## config.mk

```make
export PLATFORM = ihp-sg13g2
export DESIGN_NAME = k005297_pgcmp_param
export DESIGN_NICKNAME = d
export VERILOG_FILES = /design/src/rtl/k005297_pgcmp_pkg.sv /design/src/rtl/k005297_serial_addc.sv /design/src/rtl/k005297_pgcmp_param.sv
export SDC_FILE = /design/constraint.sdc
export NUM_CORES = 1
export LEC_CHECK = 0
export ABC_AREA = 1
export BUFFER_PORTS_ARGS = -buffer_cell sg13g2_buf_2
export CAP_MARGIN = 10
export CELL_PAD_IN_SITES_DETAIL_PLACEMENT = 1
export CELL_PAD_IN_SITES_GLOBAL_PLACEMENT = 1
export CORE_MARGIN = 25
export CORE_UTILIZATION = 44
export DETAILED_ROUTE_END_ITERATION = 10
export GPL_ROUTABILITY_DRIVEN = 0
export PLACE_DENSITY = 0.91
export SLEW_MARGIN = 20
export SYNTH_ARGS = -nofsm -noshare
export SYNTH_HDL_FRONTEND = slang
export SYNTH_SLANG_ARGS = --single-unit
export TNS_END_PERCENT = 10
```

## constraint.sdc

```tcl
create_clock -name i_MCLK -period 1.8 [get_ports i_MCLK]
set_input_delay 0.36 -clock i_MCLK [delete_from_list [all_inputs] [get_ports i_MCLK]]
set_output_delay 0.36 -clock i_MCLK [all_outputs]
set_load 0.1 [all_outputs]
```

## src/rtl/k005297_pgcmp_pkg.sv

```systemverilog
// rtl/k005297_pgcmp_pkg.sv - shared types, constants and parameter checks for the page comparator
package k005297_pgcmp_pkg;

    // Frames seen since the last page load; the comparison is trusted once FULL.
    typedef enum logic [1:0] {
        VCNT_IDLE = 2'd0,
        VCNT_ONE  = 2'd1,
        VCNT_FULL = 2'd2
    } vcnt_e;

    // Two's-complement addend that turns a serial add into "relative - WRAP_PAGE".
    function automatic int sub_const(input int pg_w, input int wrap_page);
        return (1 << pg_w) - wrap_page;
    endfunction

    // The frame must hold every page bit plus at least one idle slot.
    function automatic bit frame_len_ok(input int pg_w, input int frame_len);
        return frame_len >= pg_w + 1;
    endfunction

    // The timeout threshold must be reachable by the saturating miss counter.
    function automatic bit timeout_ok(input int miss_w, input int timeout_frames);
        return timeout_frames <= (1 << miss_w) - 1;
    endfunction

endpackage

```

## src/rtl/k005297_serial_addc.sv

```systemverilog
// rtl/k005297_serial_addc.sv - bit-serial full adder with enabled carry and slot-0 carry clear
module k005297_serial_addc (
    input  logic clk,
    input  logic rst,
    input  logic en,
    input  logic clr,
    input  logic a,
    input  logic b,
    output logic sum,
    output logic cout
);

    logic carry_q;
    logic carry_d;
    logic cin;

    // Full-adder slice; the carry-in is forced to 0 on the first bit of a word.
    always_comb begin
        cin     = clr ? 1'b0 : carry_q;
        sum     = a ^ b ^ cin;
        cout    = (a & b) | (cin & (a ^ b));
        carry_d = en ? cout : carry_q;
    end

    // Carry register advances only on enabled slot cycles.
    always_ff @(posedge clk or posedge rst) begin
        if (rst) begin
            carry_q <= 1'b0;
        end else begin
            carry_q <= carry_d;
        end
    end

endmodule

```

## src/rtl/k005297_pgcmp_param.sv

```systemverilog
// rtl/k005297_pgcmp_param.sv - serial relative-to-absolute page conversion and comparison
module k005297_pgcmp_param
    import k005297_pgcmp_pkg::*;
#(
    parameter int PG_W           = 12,
    parameter int FRAME_LEN      = 20,
    parameter int WRAP_PAGE      = 1299,
    parameter int ABS_OFFSET     = 754,
    parameter int MISS_W         = 4,
    parameter int TIMEOUT_FRAMES = 12
) (
    input  logic              i_MCLK,
    input  logic              i_RST,
    input  logic              i_CLK2M_PCEN_n,
    input  logic              i_FRAME_SYNC,
    input  logic              i_PG_LOAD,
    input  logic              i_BDI_EN,
    input  logic              i_PGREG_SR_LSB,
    input  logic              i_ABSPGCNTR_LSB,
    input  logic              i_UMODE_n,
    output logic              o_PGCMP_EQ,
    output logic              o_PGCMP_GTE,
    output logic              o_VALID,
    output logic              o_TIMEOUT,
    output logic              o_FRAME_ERR,
    output logic [MISS_W-1:0] o_MISS_CNT
);

    localparam int SLOT_W = (FRAME_LEN > 2) ? $clog2(FRAME_LEN) : 1;
    localparam logic [SLOT_W-1:0] LAST_SLOT  = SLOT_W'(FRAME_LEN - 1);
    localparam logic [SLOT_W-1:0] LATCH_SLOT = SLOT_W'(PG_W - 1);
    localparam logic [PG_W-1:0]   SUB_K      = PG_W'(sub_const(PG_W, WRAP_PAGE));
    localparam logic [PG_W-1:0]   ADD_K      = PG_W'(ABS_OFFSET);
    localparam logic [MISS_W-1:0] MISS_MAX   = '1;
    localparam logic [MISS_W-1:0] MISS_LIM   = MISS_W'(TIMEOUT_FRAMES);

    if (!frame_len_ok(PG_W, FRAME_LEN)) begin : g_bad_frame_len
        $error("FRAME_LEN must be at least PG_W+1");
    end
    if (!timeout_ok(MISS_W, TIMEOUT_FRAMES)) begin : g_bad_timeout
        $error("TIMEOUT_FRAMES exceeds the miss counter range");
    end

    // Slot timing
    logic              en;
    logic [SLOT_W-1:0] cur_slot;
    logic              slot0;
    logic              at_latch;
    logic [PG_W-1:0]   sub_k_vec;
    logic [PG_W-1:0]   add_k_vec;

    // Serial datapath
    logic sub_sum;
    logic sub_cout;
    logic add_sum;
    logic add_cout_unused;
    logic target_bit;
    logic cntr_bit;
    logic diff_now;
    logic gt_now;

    // State
    logic [SLOT_W-1:0] slot_q,    slot_d;
    logic              gte_flag_q, gte_flag_d;
    logic              diff_q,    diff_d;
    logic              gt_q,      gt_d;
    logic              eq_q,      eq_d;
    logic              gte_out_q, gte_out_d;
    vcnt_e             vcnt_q,    vcnt_d;
    logic              valid_q,   valid_d;
    logic [MISS_W-1:0] miss_q,    miss_d;
    logic              timeout_q, timeout_d;
    logic              ferr_q,    ferr_d;

    // Slot decode: a frame sync forces the current cycle to slot 0.
    always_comb begin
        en        = ~i_CLK2M_PCEN_n;
        cur_slot  = i_FRAME_SYNC ? '0 : slot_q;
        slot0     = (cur_slot == '0);
        at_latch  = (cur_slot == LATCH_SLOT);
        sub_k_vec = SUB_K >> cur_slot;
        add_k_vec = ADD_K >> cur_slot;
    end

    // Relative page minus WRAP_PAGE; its final carry says the page is at or past the wrap.
    k005297_serial_addc u_sub (
        .clk  (i_MCLK),
        .rst  (i_RST),
        .en   (en),
        .clr  (slot0),
        .a    (i_PGREG_SR_LSB),
        .b    (sub_k_vec[0]),
        .sum  (sub_sum),
        .cout (sub_cout)
    );

    // Relative page plus ABS_OFFSET; this path wraps modulo 2^PG_W so its carry is dropped.
    k005297_serial_addc u_add (
        .clk  (i_MCLK),
        .rst  (i_RST),
        .en   (en),
        .clr  (slot0),
        .a    (i_PGREG_SR_LSB),
        .b    (add_k_vec[0]),
        .sum  (add_sum),
        .cout (add_cout_unused)
    );

    // Target selection and LSB-first equality / magnitude accumulation.
    always_comb begin
        cntr_bit   = i_ABSPGCNTR_LSB;
        target_bit = i_BDI_EN ? (gte_flag_q ? sub_sum : add_sum) : i_PGREG_SR_LSB;
        diff_now   = (slot0 ? 1'b0 : diff_q) | (target_bit ^ cntr_bit);
        gt_now     = (cntr_bit & ~target_bit)
                   | (~(cntr_bit ^ target_bit) & (slot0 ? 1'b0 : gt_q));
    end

    // Next-state: slot counter, accumulators, result latch, valid pipeline, misses, framing.
    always_comb begin
        slot_d     = slot_q;
        gte_flag_d = gte_flag_q;
        diff_d     = diff_q;
        gt_d       = gt_q;
        eq_d       = eq_q;
        gte_out_d  = gte_out_q;
        vcnt_d     = vcnt_q;
        miss_d     = miss_q;
        ferr_d     = ferr_q;

        if (en) begin
            slot_d = (cur_slot == LAST_SLOT) ? '0 : cur_slot + SLOT_W'(1);
            diff_d = diff_now;
            gt_d   = gt_now;

            if (i_FRAME_SYNC && (slot_q != '0)) begin
                ferr_d = 1'b1;
            end

            if (at_latch) begin
                // The flag captured here steers the conversion of the next frame.
                gte_flag_d = sub_cout;
                eq_d       = ~diff_now & ~i_UMODE_n & valid_q;
                gte_out_d  = (~diff_now | gt_now) & valid_q;

                case (vcnt_q)
                    VCNT_IDLE: vcnt_d = VCNT_ONE;
                    default:   vcnt_d = VCNT_FULL;
                endcase

                if (valid_q && !i_UMODE_n) begin
                    if (!diff_now) begin
                        miss_d = '0;
                    end else if (miss_q != MISS_MAX) begin
                        miss_d = miss_q + MISS_W'(1);
                    end
                end
            end

            // A page reload overrides anything latched in the same cycle.
            if (i_PG_LOAD) begin
                vcnt_d = VCNT_IDLE;
                miss_d = '0;
                ferr_d = 1'b0;
            end
        end

        valid_d   = (vcnt_d == VCNT_FULL);
        timeout_d = (miss_d >= MISS_LIM);
    end

    // State registers with asynchronous clear.
    always_ff @(posedge i_MCLK or posedge i_RST) begin
        if (i_RST) begin
            slot_q     <= '0;
            gte_flag_q <= 1'b0;
            diff_q     <= 1'b0;
            gt_q       <= 1'b0;
            eq_q       <= 1'b0;
            gte_out_q  <= 1'b0;
            vcnt_q     <= VCNT_IDLE;
            valid_q    <= 1'b0;
            miss_q     <= '0;
            timeout_q  <= 1'b0;
            ferr_q     <= 1'b0;
        end else begin
            slot_q     <= slot_d;
            gte_flag_q <= gte_flag_d;
            diff_q     <= diff_d;
            gt_q       <= gt_d;
            eq_q       <= eq_d;
            gte_out_q  <= gte_out_d;
            vcnt_q     <= vcnt_d;
            valid_q    <= valid_d;
            miss_q     <= miss_d;
            timeout_q  <= timeout_d;
            ferr_q     <= ferr_d;
        end
    end

    assign o_PGCMP_EQ  = eq_q;
    assign o_PGCMP_GTE = gte_out_q;
    assign o_VALID     = valid_q;
    assign o_TIMEOUT   = timeout_q;
    assign o_FRAME_ERR = ferr_q;
    assign o_MISS_CNT  = miss_q;

endmodule

```

* Word level (Yosys, flattened, before mapping)
Index checks and enable logic that the tools add are counted.
** Word-level totals
- Output and inout port bits :: 9
- Input port bits :: 9
- Bits in registers :: 21
** Operators by class
- Bitwise logic cells :: 24
- $add $sub $neg :: 2
- Magnitude comparators :: 1
- Shift-type cells :: 2
- Equal/unequal tests :: 4
- Mux-type cells :: 20
- Reductions and logical operators :: 9
** Operators by type and width (count)
- 2-to-1 mux 4 bit :: 6
- right shift 12 x 5 -> 1 bit, first input constant :: 1
- 2-to-1 mux 5 bit :: 2
- right shift 10 x 5 -> 1 bit, first input constant :: 1
- bitwise AND 1 bit :: 9
- 2-to-1 mux 1 bit :: 8
- 2-to-1 mux 2 bit :: 4
- adder 5 x 1 -> 5 bit, second input constant :: 1
- == test 5 x 4 -> 1 bit, second input constant :: 1
- == test 5 bit, second input constant :: 1
- zero test 5 bit :: 1
- inverter 1 bit :: 5
- bitwise OR 1 bit :: 5
- nonzero test 5 bit :: 1
- bitwise XOR 1 bit :: 5
- adder 4 x 1 -> 4 bit, second input constant :: 1
- >= comparator 4 bit, second input constant :: 1
- != test 4 bit, second input constant :: 1
- AND reduction 2 bit :: 2
- == test 2 bit, second input constant :: 1
- logical AND 1 bit :: 2
- zero test 2 bit :: 1
- nonzero test 2 bit :: 1
- zero test 1 bit :: 1

* Depth between registers and ports, before layout
Gate-level depths: netlist of the first run.
- Depth in word-level cells :: 14
- Mapped depth :: 20
- Gate-level depth less buffers :: 20

* Hierarchy
From an unflattened synthesis of the first run, not the netlist that was laid out.
** Unflattened totals
- Cell total of the unflattened synthesis :: 173
- Area total of the unflattened synthesis :: 2331.4 sq um
** Modules (own cells, without submodules)
- k005297_pgcmp_param :: seq. area each 930.8 sq um, cells each 149, times used 1, area each 2037.5 sq um
- k005297_serial_addc :: seq. area each 49.0 sq um, cells each 12, times used 2, area each 147.0 sq um

* Worst setup path before layout of the first run
No wires, ideal clock.
- Kind :: input -> register
- Start :: in i_FRAME_SYNC
- End :: reg timeout_q, in the netlist o_TIMEOUT
- Data arrival time :: 1.260 ns
- Data required time :: 1.680 ns
- Stages :: 16
- Slack :: 0.419 ns
- Path through :: nor2_2 > nand2_2 > nand2_1 > nand2_2 > nand2_1 > nand2_1 > nand2_1 > nand2_1 > nand2_1 > nand2_2 > nand2_2 > nand3_1 > nand2_2 > nand3_1 > a21oi_1 > nor2_1
** Between the ends
- Word-level cells in the longest chain between the ends :: 14
** Ends and longest elaborated chain
- from (decl) :: RTL line k005297_pgcmp_param.sv:15 : input logic i_FRAME_SYNC,
- 2-to-1 mux 5 bit (*) :: RTL line k005297_pgcmp_param.sv:78 : cur_slot = i_FRAME_SYNC ? '0 : slot_q;
- right shift 12 x 5 -> 1 bit (tied with other cells) :: RTL line k005297_pgcmp_param.sv:81 : sub_k_vec = SUB_K >> cur_slot;
- bitwise XOR 1 bit or 2-to-1 mux 1 bit (tied branches) :: RTL line k005297_serial_addc.sv:20, k005297_serial_addc.sv:19
- bitwise XOR 1 bit :: RTL line k005297_serial_addc.sv:20 : sum = a ^ b ^ cin;
- 2-to-1 mux 1 bit (2 in a row) :: RTL line k005297_pgcmp_param.sv:112 : target_bit = i_BDI_EN ? (gte_flag_q ? sub_sum : add_sum) : i_PGREG_SR_LSB;
- bitwise XOR 1 bit :: RTL line k005297_pgcmp_param.sv:113 : diff_now = (slot0 ? 1'b0 : diff_q) | (target_bit ^ cntr_bit);
- bitwise OR 1 bit :: RTL line k005297_pgcmp_param.sv:113
- 2-to-1 mux 4 bit :: RTL line k005297_pgcmp_param.sv:151 : if (!diff_now) begin
- 2-to-1 mux 4 bit :: RTL line k005297_pgcmp_param.sv:150 : if (valid_q && !i_UMODE_n) begin
- 2-to-1 mux 4 bit (*) :: RTL line k005297_pgcmp_param.sv:139 : if (at_latch) begin
- 2-to-1 mux 4 bit (*) :: RTL line k005297_pgcmp_param.sv:160 : if (i_PG_LOAD) begin
- 2-to-1 mux 4 bit (*) :: RTL line k005297_pgcmp_param.sv:130 : if (en) begin
- >= comparator 4 bit (*) :: RTL line k005297_pgcmp_param.sv:168 : timeout_d = (miss_d >= MISS_LIM);
- via timeout_d :: RTL line k005297_pgcmp_param.sv:72 : logic timeout_q, timeout_d;
- to (signal assigned) :: RTL line k005297_pgcmp_param.sv:195 : timeout_q <= timeout_d;
- to (decl) :: RTL line k005297_pgcmp_param.sv:72
The timed path passes the listed nets; every way through them passes the cells marked *.
A chain may end at the register's enable or synchronous reset.

* Worst setup path in the final report of the first run
- Start :: reg slot_q[0]
- End :: reg timeout_q, in the netlist o_TIMEOUT
** Between the ends
- Word-level cells in the longest chain between the ends :: 14
** Ends and longest elaborated chain
- from (decl) :: RTL line k005297_pgcmp_param.sv:63 : logic [SLOT_W-1:0] slot_q, slot_d;
- from (signal assigned) :: RTL line k005297_pgcmp_param.sv:186 : slot_q <= slot_d;
- 2-to-1 mux 5 bit (*) :: RTL line k005297_pgcmp_param.sv:78
- right shift 12 x 5 -> 1 bit (tied with other cells) :: RTL line k005297_pgcmp_param.sv:81
- bitwise XOR 1 bit or 2-to-1 mux 1 bit (tied branches) :: RTL line k005297_serial_addc.sv:20, k005297_serial_addc.sv:19
- bitwise XOR 1 bit :: RTL line k005297_serial_addc.sv:20
- 2-to-1 mux 1 bit (2 in a row) :: RTL line k005297_pgcmp_param.sv:112
- bitwise XOR 1 bit :: RTL line k005297_pgcmp_param.sv:113
- bitwise OR 1 bit :: RTL line k005297_pgcmp_param.sv:113
- 2-to-1 mux 4 bit :: RTL line k005297_pgcmp_param.sv:151
- 2-to-1 mux 4 bit :: RTL line k005297_pgcmp_param.sv:150
- 2-to-1 mux 4 bit (*) :: RTL line k005297_pgcmp_param.sv:139
- 2-to-1 mux 4 bit (*) :: RTL line k005297_pgcmp_param.sv:160
- 2-to-1 mux 4 bit (*) :: RTL line k005297_pgcmp_param.sv:130
- >= comparator 4 bit (*) :: RTL line k005297_pgcmp_param.sv:168
- via timeout_d :: RTL line k005297_pgcmp_param.sv:72
Marked as above.

==> metrics.csv, run 1 <==
stage,metric,value,unit
critical_path,WP data arrival,1.65,ns
run_status,status,finished clean,
drt,DR WL/cell,23.6,um
power,total power,1.07,mW
timing,final setup vio count,0,
critical_path,"Req. time, crit path",1.87,ns
timing,fin crit share,87.7,%
grt,Congestion Overflow GR,0,
synth,syn_nets,189,
placement,Final HPWL DP,3980,um
clock_network,Setup Buffers After CTS,0,
drt,Starting DRT DRC Count,98,
min_path,Worst Hold End,o_PGCMP_GTE,
run,Max Cap Viol,0,
clock_network,H-tree depth,2,
min_path,min-delay src,o_PGCMP_GTE,
grt,vias in the first global route,1297,
synth,sequential fraction of the synthesis area,44.2,%
drt,wire length on Metal2,2850,um
timing,"Hold Vio Cnt, Final",0,
grt,largest net degree at the start of global routing,9,
clock_network,hold buffer count at CTS,0,
cells_and_area,Reg area,1030,um2
drt,final WL,4890,um
die,row count,18,
grt,initial antenna violation count,0,
drt,drt first pass iters,4,
synth,Syn Std Cell Area,2330,um2
clock_network,CTS sink count,21,
synth,Syn Inst Count,180,
critical_path,Reg2Reg Setup Slack,0.22,ns
critical_path,Startpoint Class,register,
die,tap cell count,0,
power,Peak VDD IR,0.00342,V
clock_network,"Clk Latency, worst-skew pair",0.19,ns
die,Die W,123,um
drt,DR WL Metal3,1930,um
critical_path,Worst Setup SP,slot_q[0],
cells_and_area,fillers,375,
cells_and_area,Multi-input gate area,1100,um2
synth,count of different cell masters after synthesis,22,
timing,fmax,634,MHz
timing,TNS Setup,0,ns
critical_path,CP max FO,6,
cells_and_area,final net count,215,
drt,routed wl Metal4,104,um
die,Die Area,15100,um2
clock_network,deepest clock path buffer count,2,
drt,# DRC,0,
cells_and_area,layout overhead on the synthesized area,11.1,%
drt,ANT nets after route,0,
drt,Vias,1194,
grt,first-pass GRT wire length,8110,um
critical_path,worst reg2reg startpoint,slot_q[0],
min_path,Hold Path Stages,2,
synth,Synth Register Bits,21,
cells_and_area,Inserted Diodes,0,
clock_network,clock-pin transition on the worst setup and hold timing paths,0.05,ns
timing,headroom to the max-slew limit,89.9,%
clock_network,Root Buffer,buf_4,
timing,Final min period,1.58,ns
timing,worst hold margin,0.297,ns
clock_network,number of buffers created by CTS,5,
critical_path,RR Endpoint,o_TIMEOUT,
critical_path,Crit Path Class,reg -> reg,
die,initial core utilization,47.5,%
grt,GRT Util Overall,4.73,%
drt,vias per inst,5.77,
timing,Least-Margin Pin Slew,0.253,ns
die,Die Y,123,um
timing,pins over their fanout limit,0,
timing,Clock Skews,0.00545,ns
clock_network,CTS tree,done,
synth,Yosys Warn Count,1,
cells_and_area,ratio of cells with drive above 1 in the final layout,21.3,%
timing,Final Max Tran Viols,0,
power,power density over cell area,414,nW/um2
placement,PortBufs,17,
critical_path,crit path capture type,register,
critical_path,worst r2r path cells,12,
clock_network,# resized after CTS,0,
synth,syn_area_per_cell,12.9,um2
power,Leak Pwr,132,nW
min_path,Hold Path Class,reg -> reg,
die,Ports,18,
timing,RSZ-0062 raised after global routing,false,
die,Core ar.,4900,um2
## synthesized netlist by cell type (all sizes together)
cell / count / area, um2
and3: 1 / 12.7
inv: 31 / 183
xnor2: 1 / 14.5
a22oi: 1 / 10.8
nand4: 1 / 10.9
mux2: 1 / 18.1
o21ai: 9 / 81.6
nor2: 22 / 174
nor3: 6 / 61.7
nand3: 13 / 118
a21oi: 16 / 151
nor2b: 3 / 27.2
dfrbpq: 21 / 1030
buf: 2 / 14.5
nand2: 50 / 403
and2: 2 / 18.1
## sequential cells by signal (all words and copies together), names as in the netlist
| register | count |
|---|---|
| slot_q | 5 |
| o_FRAME_ERR | 1 |
| u_sub.carry_q | 1 |
| gt_q | 1 |
| diff_q | 1 |
| o_TIMEOUT | 1 |
| o_PGCMP_GTE | 1 |
| o_VALID | 1 |
| o_PGCMP_EQ | 1 |
| vcnt_q | 2 |
| u_add.carry_q | 1 |
| gte_flag_q | 1 |
| o_MISS_CNT | 4 |
## placed cells by master, fill, tap and decap left out, types with 2 or more instances in the layout
cell	synthesis	routed
nand2_1	39	39
inv_1	27	30
dfrbpq_1	21	21
nor2_1	18	18
buf_2	0	18
a21oi_1	15	15
nand3_1	13	13
nand2_2	11	11
o21ai_1	9	9
nor3_1	5	5
buf_4	0	5
nor2_2	4	4
nor2b_1	3	3
buf_1	2	3
inv_4	2	2
inv_2	2	2
and2_1	2	2
## cells by family after synthesis
group           after synthesis  synth area share, %
xor+xnor                      1                0.624
compound gates               26                 10.4
flops                        21                 44.2
buf+inv                      33                 8.50
simple gates                 98                 35.5
mux                           1                0.779
## cell type report
class | count | share of cell area (%)
clock buffer | 5 | 2.81
clock inverter | 3 | 0.631
multi-input combinational | 126 | 42.6
timing repair buffer | 21 | 7.15
inverter | 31 | 7.08
sequential | 21 | 39.8
## stage by stage
step / std cells / area, um2 / utilization (%) / worst slack (ns)
after floorplan: 180 / 2330 / - / 0.419
after global placement: 199 / 2500 / 51.0 / 0.181
after detailed placement: 199 / 2500 / 51.0 / 0.0554
after CTS: 207 / 2590 / 52.8 / 0.212
after global routing: 207 / 2590 / 52.8 / 0.0650
final: 207 / 2590 / 52.8 / 0.222
## how the worst max path moves through the flow
stage / cells past startpoint / to
floorplan: 16 / o_TIMEOUT
global placement: 12 / o_TIMEOUT
detailed placement: 15 / o_TIMEOUT
CTS: 15 / o_TIMEOUT
global route: 15 / o_TIMEOUT
finish: 12 / o_TIMEOUT
## report_power, final
group / internal [mW] / switching [mW]
combinational: 0.0540 / 0.103
clock: 0.108 / 0.115
sequential: 0.671 / 0.0208
## critical path: stages (launching register included)
cell and delay (ns):
dfrbpq_1 0.27, inv_4 0.05, nor2_2 0.09, nand2_1 0.10, inv_2 0.05, nand3_1 0.12, nor3_1 0.16, inv_1 0.16
o21ai_1 0.12, nand2_1 0.06, a21oi_1 0.09, a21oi_1 0.11, nor2_1 0.08
## metal layers
layer | vias up | track usage, % | share of wire [%]
Metal1 | 635 | - | -
Metal2 | 546 | 12.7 | 58
Metal4 | 0 | 0 | 2.1
Metal5 | - | 0 | 0
Metal3 | 13 | 6.86 | 40
(Power assumes the default switching activity.)
==> run 2: changes to the inputs <==
--- a/config.mk
+++ b/config.mk
@@ -12,8 +12,8 @@
 export CELL_PAD_IN_SITES_GLOBAL_PLACEMENT = 1
 export CORE_MARGIN = 25
-export CORE_UTILIZATION = 44
+export CORE_UTILIZATION = 40
 export DETAILED_ROUTE_END_ITERATION = 10
 export GPL_ROUTABILITY_DRIVEN = 0
-export PLACE_DENSITY = 0.91
+export PLACE_DENSITY = 0.84
 export SLEW_MARGIN = 20
 export SYNTH_ARGS = -nofsm -noshare
==> constraint.sdc (replaced) <==
create_clock -name i_MCLK -period 2 [get_ports i_MCLK]
set_input_delay 0 -clock i_MCLK [delete_from_list [all_inputs] [get_ports i_MCLK]]
set_output_delay 0 -clock i_MCLK [all_outputs]
set_load 0.1 [all_outputs]
==> run 2 against run 1 <==
  * Via count rose by 0.25%
  * Core utilization fell by 5.0 points
  * Die area rose by 5.9%
  * Clock skew fell by 0.0012 ns
  * Total power fell by 9.9%
  * Global-route usage fell by 0.45 points
  * Largest power group unchanged
  * Flip-flop and latch count did not move
  * Non-clock buffer count rose by 1
  * Cell count rose by 0.48%
  * Final area rose by 0.56%
==> metrics.csv, run 2 (synthesized netlist as in run 1, its figures left out) <==
stage,metric,value,unit
cells_and_area,most frequent cells in the layout,"39 x nand2_1, 30 x inv_1, 21 x dfrbpq_1",
cells_and_area,Inserted Diodes,0,
grt,vias in the first global route,1307,
power,P_int,0.750,mW
cells_and_area,Largest Register,slot_q,
cells_and_area,layout overhead on the synthesized area,11.8,%
power,power density over cell area,371,nW/um2
critical_path,RR Endpoint,o_TIMEOUT,
timing,fmax,632,MHz
placement,placed cell count,199,
power,total power,0.965,mW
die,Core ar.,5450,um2
critical_path,CP cell instances,inv_4 -> nor2_2 -> nand2_1 -> inv_2 -> nand3_1 -> nor3_1 -> inv_1 -> o21ai_1 -> nand2_1 -> a21oi_1 -> a21oi_1 -> nor2_1,
critical_path,worst stage delay on the critical path,0.27,ns
timing,TNS Setup,0,ns
clock_network,CTS tree,done,
min_path,min-delay src,i_CLK2M_PCEN_n,
die,Die W,126,um
timing,worst hold margin,0.0202,ns
cells_and_area,Final Non-Filler Cells,208,
clock_network,number of buffers created by CTS,5,
power,Switching Fraction,22.2,%
timing,Clock Skews,0.00429,ns
cells_and_area,final net count,216,
power,Peak VDD IR,0.00233,V
clock_network,"Clk Latency, worst-skew pair",0.19,ns
drt,Vias,1197,
drt,Starting DRT DRC Count,60,
grt,Congestion Overflow GR,0,
run,Max Cap Viol,0,
critical_path,Reg2Reg Setup Slack,0.42,ns
critical_path,Crit Path Class,reg -> reg,
timing,Final Max Tran Viols,0,
power,Gate power share,14.9,%
grt,initial antenna violation count,0,
placement,PortBufs,17,
placement,Final HPWL DP,3860,um
die,initial core utilization,42.7,%
min_path,Worst Hold End,o_PGCMP_EQ,
grt,GRT Util Overall,4.28,%
die,Die Y,126,um
cells_and_area,"commonest non-fill, non-tap cell in the layout",nand2_1,
grt,Metal3 Use GR,6.24,%
drt,final WL,4750,um
grt,grt Metal2 use,11.5,%
run_status,status,finished clean,
drt,ANT nets after route,0,
drt,# DRC,0,
clock_network,H-tree depth,2,
critical_path,crit path capture type,register,
clock_network,clock-pin transition on the worst setup and hold timing paths,0.05,ns
timing,Final min period,1.58,ns
clock_network,Setup Buffers After CTS,0,
grt,first-pass GRT wire length,7680,um
timing,"Hold Vio Cnt, Final",0,
grt,Most Crowded Layer GR,Metal2,
critical_path,worst reg2reg startpoint,slot_q[0],
critical_path,slowest cell on the critical path,dfrbpq_1,
drt,drt first pass iters,4,
power,Leak Pwr,165,nW
timing,headroom to the max-slew limit,91.2,%
grt,Metal4 GRT Util,0,%
drt,DR WL/cell,22.9,um
critical_path,WP data arrival,1.65,ns
critical_path,"Req. time, crit path",2.07,ns
drt,vias per inst,5.75,
timing,RSZ-0062 raised after global routing,false,
timing,fin crit share,79.1,%
power,Clock Power Share,20.5,%
clock_network,deepest clock path buffer count,2,
timing,Least-Margin Pin Slew,0.221,ns
critical_path,CP max FO,6,
timing,final setup vio count,0,
cells_and_area,ratio of cells with drive above 1 in the final layout,20.7,%
power,Sequential Power Share,64.6,%
clock_network,Root Buffer,buf_4,
grt,largest net degree at the start of global routing,9,
power,sw power,0.214,mW
critical_path,Startpoint Class,register,
min_path,Hold Path Stages,2,
min_path,Hold Path Class,in -> reg,
cells_and_area,max reg flops,5,
die,row count,19,
timing,pins over their fanout limit,0,
die,Die Area,15900,um2
critical_path,worst r2r path cells,12,
die,tap cell count,0,
die,Ports,18,
clock_network,CTS sink count,21,
-- run 2: cell types whose count changed in the layout (fill, tap and decap cells not counted) --
cell | previous run | this run
buf_1 | 3 | 4
dlygate4sd3_1 | 0 | 1
buf_2 | 18 | 17
-- run 2: stage by stage --
stage,instance area (um2),setup WS [ns],util (%)
after floorplan,2330,0.710,-
after global placement,2500,0.569,45.8
after detailed placement,2500,0.479,45.8
after CTS,2600,0.423,47.8
after global routing,2600,0.238,47.8
final,2600,0.417,47.8
-- run 2: how the worst max path moves through the flow --
| stage | startpoint | depth (start not counted) | to | slack (ns) |
|---|---|---|---|---|
| floorplan | slot_q[0] | 17 | o_TIMEOUT | 0.71 |
| global placement | slot_q[2] | 15 | o_TIMEOUT | 0.57 |
| detailed placement | slot_q[0] | 12 | o_TIMEOUT | 0.48 |
| CTS | slot_q[0] | 12 | o_TIMEOUT | 0.42 |
| global route | slot_q[0] | 12 | o_TIMEOUT | 0.24 |
| finish | slot_q[0] | 12 | o_TIMEOUT | 0.42 |
-- run 2: power by group through the flow --
stage,Sequential (mW),Combinational (mW),Clock (mW)
6_report,0.623,0.144,0.198
5_1_grt,0.625,0.161,0.216
4_1_cts,0.623,0.145,0.198
3_5_place_dp,0.630,0.142,0
3_3_place_gp,0.628,0.136,0
2_1_floorplan,0.635,0.0950,0
-- run 2: worst max-delay path: cells and delay by family, from the launching register on --
kind,cells,cell delay (ns)
AOI/OAI and AO/OA,3,0.30
buffers and inverters,3,0.25
DFF,1,0.27
and+or+nand+nor,6,0.62
-- run 2: layer usage --
metal	share of wire (%)	wire length (um)	vias to the layer above
Metal5	0	0	-
Metal4	2.2	104	0
Metal3	40	1880	16
Metal2	58	2770	541
Metal1	-	-	640
-- run 2: repair_timing --
action	4_1_cts	5_1_grt
setup endpoints to repair	0	0
endpoints found under the hold margin	1	0
hold buffers	1	0
resized for setup	0	0
-- run 2: layout make-up --
class                   instances  area (um2)
inverters                      31         183
multi-input cells             126        1100
clock buffers                   5        72.6
clock inverters                 3        16.3
fillers                       413        2840
flip-flops and latches         21        1030
repair buffers                 22         200
==> run 3: changes to the inputs <==
Settings changed: ABC_AREA 1 to 0, PLACE_DENSITY 0.84 to 0.83.
Clock period 2 ns to 1.6 ns, I/O delays scaled along.
==> run 3 against run 2 <==
  * The flow now finishes with violations (setup timing)
  * Flip-flop and latch count unchanged
  * Cell count increased by 6.7%
  * Clock skew decreased by 0.0012 ns
  * Total power increased by 57%
  * Hold slack improved by 0.042 ns
  * Synthesized cell count decreased by 4.4%
  * Via count increased by 18%
  * Clock power increased by 26%
  * Register-to-register slack got worse by 0.43 ns
  * Critical endpoint is now o_MISS_CNT[3]
  * Largest power group unchanged
  * Highest routed layer is now Metal5
==> metrics.csv, run 3 <==
stage,metric,value,unit
synth,Syn Inst Count,172,
grt,GRT Util Overall,4.75,%
timing,Clock Skews,0.00308,ns
placement,PortBufs,17,
clock_network,CTS tree,done,
synth,Main synth FF type,dfrbpq_1,
die,initial core utilization,41.9,%
synth,"top cells by area, synth","dfrbpq_1 42%, o21ai_1 7.4%, nor2_1 5.6%",
timing,Final WS setup,-0.0176,ns
cells_and_area,Final Non-Filler Cells,222,
synth,Syn Std Cell Area,2450,um2
cells_and_area,ratio of cells with drive above 1 in the final layout,14.9,%
synth,syn_nets,181,
grt,first-pass GRT wire length,8710,um
clock_network,Root Buffer,buf_4,
timing,headroom to the max-slew limit,89.8,%
power,power density over cell area,531,nW/um2
critical_path,"delay-heaviest family, CP",simple AND/OR/NAND/NOR gates,
cells_and_area,max reg flops,5,
clock_network,clock-pin transition on the worst setup and hold timing paths,0.05,ns
synth,Yosys Warn Count,1,
die,Die Area,16400,um2
timing,RSZ-0062 raised after global routing,true,
synth,post-synthesis xor/xnor area fraction,2.37,%
timing,fmax,618,MHz
clock_network,number of buffers created by CTS,5,
critical_path,Crit Path Class,reg -> reg,
run_status,status,"complete, but fails checks",
clock_network,deepest clock path buffer count,2,
synth,post-synthesis mux area share,1.48,%
synth,most frequent cells after synthesis,"21 x dfrbpq_1, 20 x o21ai_1, 19 x nor2_1",
synth,post-synthesis simple-gate area fraction,29.2,%
timing,Final min period,1.62,ns
run,Max Cap Viol,0,
power,Peak VDD IR,0.00537,V
critical_path,slowest cell on the critical path,dfrbpq_2,
min_path,min-delay src,i_FRAME_SYNC,
drt,ANT nets after route,0,
power,Leak Pwr,174,nW
synth,post-synth top area share,42.1,%
drt,drt first pass iters,4,
cells_and_area,Finished Cell Area,2860,um2
timing,TNS Setup,-0.0185,ns
cells_and_area,Largest Register,slot_q,
drt,# DRC,0,
clock_network,CTS sink count,21,
synth,Yosys top cell by area,dfrbpq_1,
die,Ports,18,
cells_and_area,most frequent cells in the layout,"28 x buf_1, 20 x o21ai_1, 19 x buf_2",
drt,final WL,5660,um
die,row count,20,
synth,largest family of logic cells by synthesized area,simple AND/OR/NAND/NOR gates,
cells_and_area,Inserted Diodes,0,
cells_and_area,fillers,441,
timing,"Hold Vio Cnt, Final",0,
synth,count of different cell masters after synthesis,28,
critical_path,worst stage delay on the critical path,0.19,ns
timing,final setup vio count,2,
grt,largest net degree at the start of global routing,9,
timing,pins over their fanout limit,0,
critical_path,WP data arrival,1.68,ns
die,Die W,128,um
grt,Congestion Overflow GR,0,
critical_path,Worst Setup SP,slot_q[1],
cells_and_area,"commonest non-fill, non-tap cell in the layout",buf_1,
critical_path,worst reg2reg startpoint,slot_q[1],
clock_network,"Clk Latency, worst-skew pair",0.19,ns
timing,fin crit share,101,%
die,Core ar.,5840,um2
synth,Compound-Gate Fraction of Synth Area,18.0,%
grt,vias in the first global route,1381,
grt,initial antenna violation count,0,
drt,Vias,1416,
run_status,violated checks,setup timing,
placement,Final HPWL DP,4320,um
critical_path,"Req. time, crit path",1.66,ns
drt,DR WL/cell,25.5,um
synth,syn_area_per_cell,14.2,um2
synth,cell with the most instances after synthesis,dfrbpq_1,
die,tap cell count,0,
min_path,Hold Path Class,in -> reg,
critical_path,WP buf/inv,3,
drt,Starting DRT DRC Count,66,
critical_path,Startpoint Class,register,
timing,Final Max Tran Viols,0,
clock_network,H-tree depth,2,
critical_path,CP max FO,7,
critical_path,CP cell instances,nand2b_1 -> o21ai_1 -> buf_2 -> nand3_1 -> a21o_1 -> and4_1 -> nor4_2 -> buf_8 -> buf_1 -> nand2_1 -> a22oi_1,
cells_and_area,final net count,230,
synth,Synth Register Bits,21,
drt,vias per inst,6.38,
die,Die Y,128,um
cells_and_area,layout overhead on the synthesized area,16.8,%
critical_path,crit path capture type,register,
synth,sequential fraction of the synthesis area,42.1,%
placement,placed cell count,200,
placement,"worst slack, placed",-0.150,ns
timing,Least-Margin Pin Slew,0.256,ns
placement,Placement Cell Area,2630,um2
run 3: changes by cell type after synthesis, sizes merged, moves of 3 or more:
cell	change
a21o	+3
a22oi	+4
buf	+4
inv	-17
nand2	-36
nand2b	+5
nand4	+3
nor2	-3
nor2b	+5
o21ai	+11
run 3: power breakdown:
group	total [mW]	switching [mW]	internal [mW]
Sequential	0.838	0.0335	0.805
Clock	0.250	0.128	0.121
Combinational	0.430	0.267	0.163
Total	1.52	0.429	1.09
run 3: final cells by class:
cell class	instances	area (um2)	share of cell area, %
clock buffer	5	72.6	2.54
clock inverter	3	16.3	0.571
inverter	14	76.2	2.67
multi-input combinational	131	1260	44.0
sequential	21	1040	36.3
timing repair buffer	48	399	14.0
run 3: metal layers:
layer | GRT usage [%] | wire length (um)
Metal5 | 0 | 17
Metal4 | 0 | 263
Metal3 | 6.65 | 2250
Metal2 | 13.1 | 3130
run 3: stage by stage:
| stage | utilization (%) | total power [mW] | hold WS (ns) |
|---|---|---|---|
| 6_report | 48.9 | 1.52 | 0.0620 |
| 4_1_cts | 47.3 | 1.50 | 0.0547 |
| 3_5_place_dp | 45.1 | 1.23 | 0.257 |
| 2_1_floorplan | - | 1.13 | 0.125 |
| 3_3_place_gp | 45.1 | 1.20 | 0.253 |
| 5_1_grt | 48.9 | 1.59 | 0.0706 |
run 3: what timing repair did:
action | CTS | global route
hold buffers | 0 | 0
setup buffers | 3 | 11
hold endpoints to repair | 0 | 0
pin swaps | 3 | 6
endpoints found under the setup margin | 6 | 11
gates resized for setup | 0 | 7
run 3: final timing paths:
| kind | to | slack (ns) | cells after the start |
|---|---|---|---|
| setup reg to reg | o_MISS_CNT[3] | -0.02 | 11 |
| max in group asynchronous | slot_q[0] | 1.15 | 3 |
| hold reg to reg | vcnt_q[1] | 0.30 | 2 |
| setup / recovery | o_MISS_CNT[3] | -0.02 | 11 |
| min in group asynchronous | o_VALID | 0.14 | 2 |
| hold / removal | o_FRAME_ERR | 0.06 | 3 |
run 3: tightest hold or removal path, cell delays in order:
cell,delay [ns]
buf_2,0.09
nand3_1,0.05
a21oi_1,0.06
run 3: logic make-up (layout without fill, tap and decap cells):
family	count (synthesis)	after routing
buffers and inverters	20	70
and+or+nand+nor	80	80
xor gates and xnor gates	4	4
muxes	2	2
DFF	21	21
AOI/OAI and AO/OA	45	45
